<file path="src/rtl/uart_tx_unit.sv">
// UART transmitter: control FSM plus datapath (data register, frame shift
// register, sample counter, bit counter). Frames are start(0), data LSB
// first, stop(1); each bit is held for OVERSAMPLE Sample_clk cycles.
module uart_tx_unit #(
    parameter int word_size      = 8,
    parameter int OVERSAMPLE     = 8,
    parameter int SC_bits        = 3,
    parameter int BC_bits        = 4,
    parameter int Num_state_bits = 2
) (
    input  logic                 Sample_clk,
    input  logic                 rst,
    input  logic [word_size-1:0] Data_Bus,
    input  logic                 Load_XMT_datareg,
    input  logic                 Byte_ready,
    input  logic                 T_byte,
    output logic                 Serial_out,
    output logic                 busy,
    output logic                 done
);

    typedef enum logic [Num_state_bits-1:0] {
        IDLE    = 'd0,
        WAITING = 'd1,
        SENDING = 'd2
    } state_t;

    localparam logic [SC_bits-1:0] SC_LAST  = SC_bits'(OVERSAMPLE - 1);
    localparam logic [BC_bits-1:0] BC_STOP  = BC_bits'(word_size + 1);

    state_t               state, next_state;
    logic [word_size-1:0] XMT_datareg;
    logic [word_size:0]   XMT_shftreg;
    logic [SC_bits-1:0]   sample_count;
    logic [BC_bits-1:0]   bit_count;

    logic load_data;
    logic load_shftreg;
    logic start_frame;
    logic shift_bit;
    logic clr_counters;
    logic inc_sample;
    logic done_set;

    // Next-state and datapath control decode
    always_comb begin
        next_state   = state;
        load_data    = 1'b0;
        load_shftreg = 1'b0;
        start_frame  = 1'b0;
        shift_bit    = 1'b0;
        clr_counters = 1'b0;
        inc_sample   = 1'b0;
        done_set     = 1'b0;
        case (state)
            IDLE: begin
                load_data = Load_XMT_datareg;
                if (Byte_ready) begin
                    load_shftreg = 1'b1;
                    next_state   = WAITING;
                end
            end
            WAITING: begin
                load_data = Load_XMT_datareg;
                if (T_byte) begin
                    start_frame  = 1'b1;
                    clr_counters = 1'b1;
                    next_state   = SENDING;
                end
            end
            SENDING: begin
                if (sample_count == SC_LAST) begin
                    if (bit_count < BC_STOP) begin
                        shift_bit = 1'b1;
                    end else begin
                        clr_counters = 1'b1;
                        done_set     = 1'b1;
                        next_state   = IDLE;
                    end
                end else begin
                    inc_sample = 1'b1;
                end
            end
            default: next_state = IDLE;
        endcase
    end

    // State register
    always_ff @(posedge Sample_clk) begin
        if (rst) state <= IDLE;
        else     state <= next_state;
    end

    // Host data register; the shift register load sees the pre-edge value
    always_ff @(posedge Sample_clk) begin
        if (rst)            XMT_datareg <= '0;
        else if (load_data) XMT_datareg <= Data_Bus;
    end

    // Frame shift register: LSB drives the line, ones fill from the MSB
    always_ff @(posedge Sample_clk) begin
        if (rst)               XMT_shftreg <= '1;
        else if (load_shftreg) XMT_shftreg <= {XMT_datareg, 1'b1};
        else if (start_frame)  XMT_shftreg[0] <= 1'b0;
        else if (shift_bit)    XMT_shftreg <= {1'b1, XMT_shftreg[word_size:1]};
    end

    // Sample and bit counters
    always_ff @(posedge Sample_clk) begin
        if (rst || clr_counters) begin
            sample_count <= '0;
            bit_count    <= '0;
        end else if (shift_bit) begin
            sample_count <= '0;
            bit_count    <= bit_count + 1'b1;
        end else if (inc_sample) begin
            sample_count <= sample_count + 1'b1;
        end
    end

    // One-cycle completion pulse, registered on the edge entering idle
    always_ff @(posedge Sample_clk) begin
        if (rst) done <= 1'b0;
        else     done <= done_set;
    end

    assign Serial_out = XMT_shftreg[0];
    assign busy       = (state == SENDING);

endmodule

</file>
<file path="config.mk">
export PLATFORM = ihp-sg13g2
export DESIGN_NAME = uart_tx_unit
export DESIGN_NICKNAME = d
export VERILOG_FILES = /design/src/rtl/uart_tx_unit.sv
export SDC_FILE = /design/constraint.sdc
export NUM_CORES = 1
export LEC_CHECK = 0
export ABC_AREA = 1
export ABC_CLOCK_PERIOD_IN_PS = 1190
export BUFFER_PORTS_ARGS = -buffer_cell sg13g2_buf_4
export CAP_MARGIN = 0
export CORE_UTILIZATION = 40
export CTS_CLUSTER_DIAMETER = 50
export CTS_CLUSTER_SIZE = 8
export DETAILED_ROUTE_END_ITERATION = 12
export PLACE_DENSITY = 0.69
export SLEW_MARGIN = 20
export SYNTH_ARGS = -nofsm -noshare
export SYNTH_HDL_FRONTEND = slang
export SYNTH_SLANG_ARGS = --single-unit
export TNS_END_PERCENT = 1
</file>
<file path="constraint.sdc">
create_clock -name Sample_clk -period 1.19 [get_ports Sample_clk]
set_input_delay 0.238 -clock Sample_clk [delete_from_list [all_inputs] [get_ports Sample_clk]]
set_output_delay 0.238 -clock Sample_clk [all_outputs]
set_load 0.02 [all_outputs]
</file>
After elaboration in Yosys (flattened, before gate mapping)
Cells that the tools add are included.

Bits in registers: 27. Bits of input ports: 13.

$add $sub $neg: 2. Magnitude comparators: 1. Equality and inequality tests: 8. Muxes and demuxes: 22. Bitwise logic cells: 1. Reductions and logical operators: 10.

Operators with widths (count): $mux 9 (2); $mux 1 (13); $mux 2 (4); $mux 8 (1); $ne 2x2->1 const B (4); $reduce_or 2->1 (4); $pmux 2 s3 (1); $add 4x1->4 const B (1); $lt 4x4->1 const B (1); $reduce_and 4->1 (1); $reduce_bool 2->1 (2); $add 3x1->3 const B (1); $eq 3x3->1 const B (1); $eq 2x1->1 const B (1); $eq 2x2->1 const B (1); $logic_not 2->1 (1); $ne 2x1->1 const B (1); $pmux 1 s2 (1); $reduce_and 2->1 (1); $logic_or 1x1->1 (1); $not 1->1 (1).

Logic depth before layout (Yosys ltp)
Gate-level depths: netlist (run 1).

Depth after elaboration: 7. Depth in mapped cells: 7. Mapped depth without buffers: 7.

Least setup slack after synthesis (run 1)
OpenSTA, ideal clock, no wires.

Path type: register to register. Start point: register state[1]. End point: register XMT_shftreg[0]. Setup time: 0.125 ns. Data arrival time: 0.717 ns. Path slack: 0.347 ns. Stages on the path, launching flop included: 7. Path buffers: 1. Path through: dfrbpq_1 > nand3_1 > nor2_2 > nand2_2 > buf_4 > nand3_1 > nand3_1.

Longest elaborated chain between the ends: 3. Elaborated cells on any way between the ends: 9. Classes of those cells: eq/ne: 2; mux: 4; reduce/logical: 3.

RTL lines: from (decl) (RTL line 31) `state_t state, next_state;`; from (signal assigned) (RTL line 91) `else state <= next_state;`; $eq 2x1->1, or another cell as far along (RTL line 55) `case (state)`; $mux 1 (RTL line 55); $mux 1, or another cell as far along (RTL line 104) `else if (start_frame) XMT_shftreg[0] <= 1'b0;`; to (signal assigned) (RTL line 103) `else if (load_shftreg) XMT_shftreg <= {XMT_datareg, 1'b1};`; to (signal assigned) (RTL line 105) `else if (shift_bit) XMT_shftreg <= {1'b1, XMT_shftreg[word_size:1]};`; to (decl) (RTL line 33) `logic [word_size:0] XMT_shftreg;`.

Parallel ways exist; a longest one is shown, timed or not. A chain may end at the register's enable or synchronous reset.

Worst setup path in the final report (run 1)
Start point: register state[1]. End point: register XMT_shftreg[5].

Longest elaborated chain between the ends: 4. Elaborated cells on any way between the ends: 10. Classes of those cells: eq/ne: 3; mux: 4; reduce/logical: 3.

RTL lines (RTL line): $eq 2x1->1, or another cell as far along (55); $mux 1 (55); $ne 2x2->1 (no line) / $reduce_bool 2->1 (equally long branches); $reduce_and 2->1 (no line).

Parallel ways exist; a longest one is shown, timed or not.

==> flow_summary_export.csv, run 1 <==
group,metric,value,unit
timing,whs,202,ps
floorplan,die_h,113,um
global_routing,grt_max_degree,9,
critical_path,arrival,1100,ps
cts,cts_num_sinks,27,
synthesis,seq_area_frac_synth,0.537,
synthesis,yosysTopAreaCellShare,0.537,
synthesis,synth_cells,165,
cts,h-tree-depth,2,
cts,clock_latency,200,ps
placed_design,dp_hpwl,2.85,mm
power,vdd.ir_drop.worst,6.68,mV
critical_path,cp_max_fo,8,
synthesis,synth.area.top_cells,"dfrbpq_1, nand2_1, a21oi_1",
layout,ff_latch_area,1320,sq um
timing,fin_skew,5.70,ps
synthesis,synth-seq-cells,27,
floorplan,tap_cells,0,
cts,cts_root_buffer,"buf_4",
synthesis,yosys_warnings,1,
layout,layout_common_cells,"dfrbpq_1, tiehi, nand2_1",
cts,path_clk_slew,50,ps
global_routing,grt_pass1_vias,1096,
detailed_routing,ant_nets,0,
global_routing,antenna_found_initial,0,
floorplan,die-area,12900,sq um
flow_run,drv_cap,0,
critical_path,crit_chain,"inv_1 -> nand3_1 -> buf_1 -> buf_2 -> nand2_2 -> nand2_1 -> nand3_1",
critical_path,slowest_delay,250,ps
floorplan,chipWidth,113,um
detailed_routing,first_pass_iters,4,
placed_design,placed_cells,210,
timing,min_period_over_period,0.865,
critical_path,crit_top_cell,"nand3_1",
timing,slew_headroom,0.880,
synthesis,syn_area,2460,sq um
timing,fin_crit,1030,ps
floorplan,coreArea,5880,sq um
cts,numCtsBuffers,5,
detailed_routing,wl,3.71,mm
synthesis,ys_types,20,
floorplan,rows,20,
timing,rsz0062_at_grt,"no",
layout,multi_input_area,925,sq um
global_routing,grt_util_all_layers,0.0454,
cts,clk_path_buf_depth,2,
global_routing,grt_pass1_wl,6.27,mm
timing,finalSetupViolCount,0,
synthesis,syn_area_per_cell,14.9,sq um
layout,n_fill_cell,359,
detailed_routing,wire_per_inst,17.1,um
floorplan,io_pins,16,
cts,cts_tree,"done",
layout,diodes,0,
placed_design,place_congestion,0.466,
critical_path,cp.required,1260,ps
synthesis,yosysTopAreaCell,"dfrbpq_1",
critical_path,startpoint_type,"flop",
power,cellPowerDensity,635,nW/um^2
critical_path,criticalPathCategory,"flop to flop",
floorplan,start_util,0.419,
power,static-leakage-power,194,nW
timing,max_freq,972,MHz
critical_path,worst_path_max_delay_cell,"dfrbpq_1",
detailed_routing,drt_iter0_markers,63,
global_routing,gr-total-overflow,0,
layout,area_growth,20.3,%
layout,final_cells,217,
timing,hold_viol,0,
timing,fin_tns_setup,0,ps
worst_hold_path,hold_path.class,"input pin to flop",
detailed_routing,via_per_inst,4.85,
layout,fin_area,2960,sq um
detailed_routing,drc,0,
run_status,status,"finished, final reports clean",
timing,drv_fanout,0,
cts,ctsResizeCount,0,
critical_path,critPathCaptureType,"flop",
timing,drv_slew,0,
placed_design,place_area,2880,sq um
detailed_routing,vias,1053,
layout,layout-drive-gt1-share,0.134,
layout,nets,231,
placed_design,port_buffers,15,
timing,tightest_slew,301,ps
cells in the mapped netlist:
master and number:
nand2_1 26, nor2_2 2, nor2_1 10, nor4_1 1, buf_4 3, dfrbpq_1 27
tiehi 1, nor3_1 4, xnor2_1 2, inv_4 1, o21ai_1 15, nor2b_2 2
buf_1 2, nand3_1 19, nor2b_1 2, a21oi_1 19, buf_2 1, nand2_2 3
nand2b_1 1, inv_1 24
sequential cells by signal (all words and copies together), names as in the netlist:
| register | count |
|---|---|
| XMT_shftreg | 9 |
| XMT_datareg | 8 |
| bit_count | 4 |
| sample_count | 3 |
| state | 2 |
| done | 1 |
final cells by class:
type | instances | share of cell area
clock buffer | 5 | 0.0245
clock inverter | 1 | 0.00184
timing repair buffer | 26 | 0.101
inverter | 25 | 0.0478
sequential | 27 | 0.446
tie | 27 | 0.0661
multi-input combinational | 106 | 0.312
worst paths after layout:
kind	startpoint	to	slack (ps)	depth (start not counted)
hold reg to reg	sample_count[2]$_SDFFE_PP0P_	sample_count[2]$_SDFFE_PP0P_	310	2
hold / removal	rst	done$_SDFF_PP0_	200	2
setup / recovery	state[1]$_SDFFE_PP0P_	XMT_shftreg[5]$_SDFFE_PP1P_	160	7
setup reg to reg	state[1]$_SDFFE_PP0P_	XMT_shftreg[5]$_SDFFE_PP1P_	160	7
report_power, final:
part           total (mW)  internal [mW]  switching, mW
Clock               0.345          0.158          0.187
Combinational       0.214         0.0925          0.121
Sequential           1.32           1.29         0.0293
Total                1.88           1.54          0.338
per-stage QoR:
stage           util  total power [mW]  setup slack (ps)
2_1_floorplan      -              1.49               347
6_report       0.504              1.88               161
4_1_cts        0.503              1.89               116
5_1_grt        0.504              1.97              25.3
3_5_place_dp   0.490              1.55               139
3_3_place_gp   0.490              1.55               160
critical path: cells and delay by family (launching register included):
family                 cells  cell delay [ps]
buffers and inverters      3              350
AND/OR/NAND/NOR            4              300
flip-flops                 1              250
logic make-up after synthesis:
logic type      share of synthesized area
compound gates                      0.125
flops                               0.537
xor+xnor                           0.0118
buf+inv                            0.0847
other cells                       0.00295
simple gates                        0.239
layer usage:
metal	vias to the layer above	routed length (um)	GRT usage
Metal4	0	23	0
Metal5	-	0	0
Metal2	415	2110	0.113
Metal1	630	-	-
Metal3	8	1570	0.0734
what timing repair did:
action	CTS	global route
setup buffers	0	1
setup endpoints to repair	0	2
hold buffers	0	0
Note: power is estimated with default switching activity, not from simulation.
==> run 2: changes to the inputs <==
ABC_AREA = default   (was 1)
==> run 2 against run 1 <==
Synthesized cell count down 9.1%. Flip-flop and latch count unchanged. First-iteration DRC count up 44%. Non-clock buffer count decreased by 5. Combinational power down 28%. Hold slack improved by 2.8 ps. Via count rose by 7.8%. Critical path type unchanged. Largest cell class unchanged. Largest power group unchanged.
==> flow_summary_export.csv, run 2 <==
group,metric,value,unit
run_status,status,"finished, final reports clean",
synthesis,yosysTopAreaCell,"dfrbpq_1",
cts,cts_num_sinks,27,
placed_design,port_buffers,15,
critical_path,cp_max_fo,7,
layout,top_register,"XMT_shftreg",
timing,drv_slew,0,
floorplan,die_h,115,um
synthesis,synth.most_common_cell,"dfrbpq_1",
synthesis,ys_types,31,
layout,nets,210,
global_routing,antenna_found_initial,0,
synthesis,synth-seq-cells,27,
layout,largestRegisters,"XMT_shftreg (9), XMT_datareg (8), bit_count (4)",
layout,n_fill_cell,351,
detailed_routing,drt_iter0_markers,91,
cts,ctsResizeCount,0,
timing,fin_skew,5.63,ps
synthesis,yosys_most_used_dff,"dfrbpq_1",
cts,cts_hold_buf,0,
synthesis,seq_area_frac_synth,0.520,
detailed_routing,first_pass_iters,4,
critical_path,r2r_cells,4,
timing,tightest_slew,269,ps
timing,max_freq,925,MHz
global_routing,grt_pass1_wl,6.56,mm
placed_design,placed_cells,190,
layout,post-route-util,0.495,
floorplan,tap_cells,0,
global_routing,gr-total-overflow,0,
global_routing,grt_util_all_layers,0.0459,
critical_path,critical_path.endpoint,"XMT_shftreg[3]$_SDFFE_PP1P_",
layout,multi_input_area,1070,sq um
layout,final_cells,196,
flow_run,drv_cap,0,
detailed_routing,ant_nets,0,
detailed_routing,vias,1135,
floorplan,coreArea,5990,sq um
power,cellPowerDensity,598,nW/um^2
global_routing,grt_pass1_vias,1153,
detailed_routing,wire_per_inst,20.3,um
critical_path,timing.rr.start,"bit_count[0]$_SDFFE_PP0P_",
synthesis,synth_cells,150,
synthesis,netlist_top_cells_count,"dfrbpq_1, nand2_1, a21oi_1, o21ai_1, nand3_1",
synthesis,yosysTopAreaCellShare,0.520,
timing,fin_tns_setup,0,ps
detailed_routing,wl,3.99,mm
timing,rsz0062_at_grt,"no",
floorplan,die-area,13200,sq um
global_routing,grt_max_degree,9,
detailed_routing,wl_metal2,2.03,mm
cts,postCtsSetupRepairBufs,0,
synthesis,syn_area_per_cell,17.0,sq um
cts,cts_root_buffer,"buf_4",
power,static-leakage-power,201,nW
layout,ff_latch_area,1320,sq um
timing,fin_crit,1080,ps
critical_path,criticalPathCategory,"flop to flop",
layout,area_growth,16.4,%
timing,finalSetupViolCount,0,
cts,cts_tree,"done",
critical_path,startpoint,"bit_count[0]$_SDFFE_PP0P_",
detailed_routing,drc,0,
critical_path,cp.required,1270,ps
layout,largest_reg_flops,9,
detailed_routing,metal3_wirelength,1.81,mm
detailed_routing,via_per_inst,5.79,
placed_design,place_congestion,0.507,
cts,h-tree-depth,2,
critical_path,critPathCaptureType,"flop",
critical_path,r2r_end,"XMT_shftreg[3]$_SDFFE_PP1P_",
critical_path,arrival,1160,ps
timing,drv_fanout,0,
detailed_routing,wl_metal4,130,um
layout,diodes,0,
floorplan,start_util,0.425,
placed_design,dp_hpwl,3.16,mm
timing,min_period_over_period,0.908,
critical_path,reg2reg_slack,110,ps
cts,clock_latency,200,ps
critical_path,startpoint_type,"flop",
synthesis,yosys_warnings,1,
cts,numCtsBuffers,5,
synthesis,synth.area.top_cells,"dfrbpq_1, a21oi_1, nand2_1",
timing,slew_headroom,0.893,
cts,path_clk_slew,50,ps
worst_hold_path,hold_path.class,"input pin to flop",
cts,clk_path_buf_depth,2,
floorplan,io_pins,16,
floorplan,chipWidth,115,um
layout,layout-drive-gt1-share,0.133,
floorplan,rows,20,
power,vdd.ir_drop.worst,4.66,mV
layout,layout_common_cells,"dfrbpq_1, tiehi, nand2_1",
timing,hold_viol,0,
synthesis,syn_area,2540,sq um
run 2: logic make-up (layout without fill, tap and decap cells):
| logic type | after synthesis | in the layout | share of synthesized area |
|---|---|---|---|
| AOI/OAI and AO/OA | 36 | 36 | 0.133 |
| xor gates and xnor gates | 3 | 3 | 0.0171 |
| buffers and inverters | 13 | 33 | 0.0571 |
| DFF | 27 | 27 | 0.520 |
| muxes | 5 | 5 | 0.0357 |
| other | 1 | 27 | 0.00285 |
| and+or+nand+nor | 65 | 65 | 0.234 |
run 2: layout make-up:
| type | instances | area share |
|---|---|---|
| clock buffers | 5 | 0.0245 |
| clock inverters | 1 | 0.00184 |
| inverters | 6 | 0.0110 |
| multi-input cells | 109 | 0.361 |
| flip-flops and latches | 27 | 0.447 |
| tie cells | 27 | 0.0662 |
| repair buffers | 21 | 0.0888 |
run 2: critical path: stages, from the launching register on:
cell and delay, ps:
dfrbpq_1 240, or3_1 140, nand2_1 170, a21oi_2 200
mux2_1 210
run 2: worst min path at each step:
| stage | startpoint | to | slack, ps | cells past startpoint |
|---|---|---|---|---|
| floorplan | XMT_datareg[4]$_SDFFE_PP0P_ | XMT_datareg[4]$_SDFFE_PP0P_ | 280 | 2 |
| global placement | XMT_datareg[7]$_SDFFE_PP0P_ | XMT_datareg[7]$_SDFFE_PP0P_ | 290 | 2 |
| detailed placement | XMT_datareg[0]$_SDFFE_PP0P_ | XMT_datareg[0]$_SDFFE_PP0P_ | 300 | 2 |
| CTS | Data_Bus[2] | XMT_datareg[2]$_SDFFE_PP0P_ | 200 | 3 |
| global route | Data_Bus[1] | XMT_datareg[1]$_SDFFE_PP0P_ | 200 | 3 |
| finish | Data_Bus[2] | XMT_datareg[2]$_SDFFE_PP0P_ | 200 | 3 |
run 2: stage by stage:
| step | setup WS (ps) | hold slack [ps] | area (sq um) | power (mW) |
|---|---|---|---|---|
| 2_1_floorplan | 253 | 277 | 2730 | 1.40 |
| 3_3_place_gp | 210 | 291 | 2880 | 1.44 |
| 3_5_place_dp | 149 | 301 | 2880 | 1.44 |
| 4_1_cts | 109 | 203 | 2960 | 1.78 |
| 5_1_grt | 34.0 | 199 | 2960 | 1.84 |
| 6_report | 109 | 205 | 2960 | 1.77 |
run 2: metal layers:
layer   vias up  share of wire  GRT usage
Metal1      606              -          -
Metal2      496           0.51      0.111
Metal4        2          0.033    0.00258
Metal3       31           0.45     0.0745
Metal5        -         0.0035          0
run 2: report_power, final:
| group | internal, mW | switching [mW] | total, mW |
|---|---|---|---|
| registers | 1.25 | 0.0197 | 1.27 |
| logic | 0.0719 | 0.0832 | 0.155 |
| clock network | 0.158 | 0.187 | 0.345 |
| total | 1.48 | 0.290 | 1.77 |
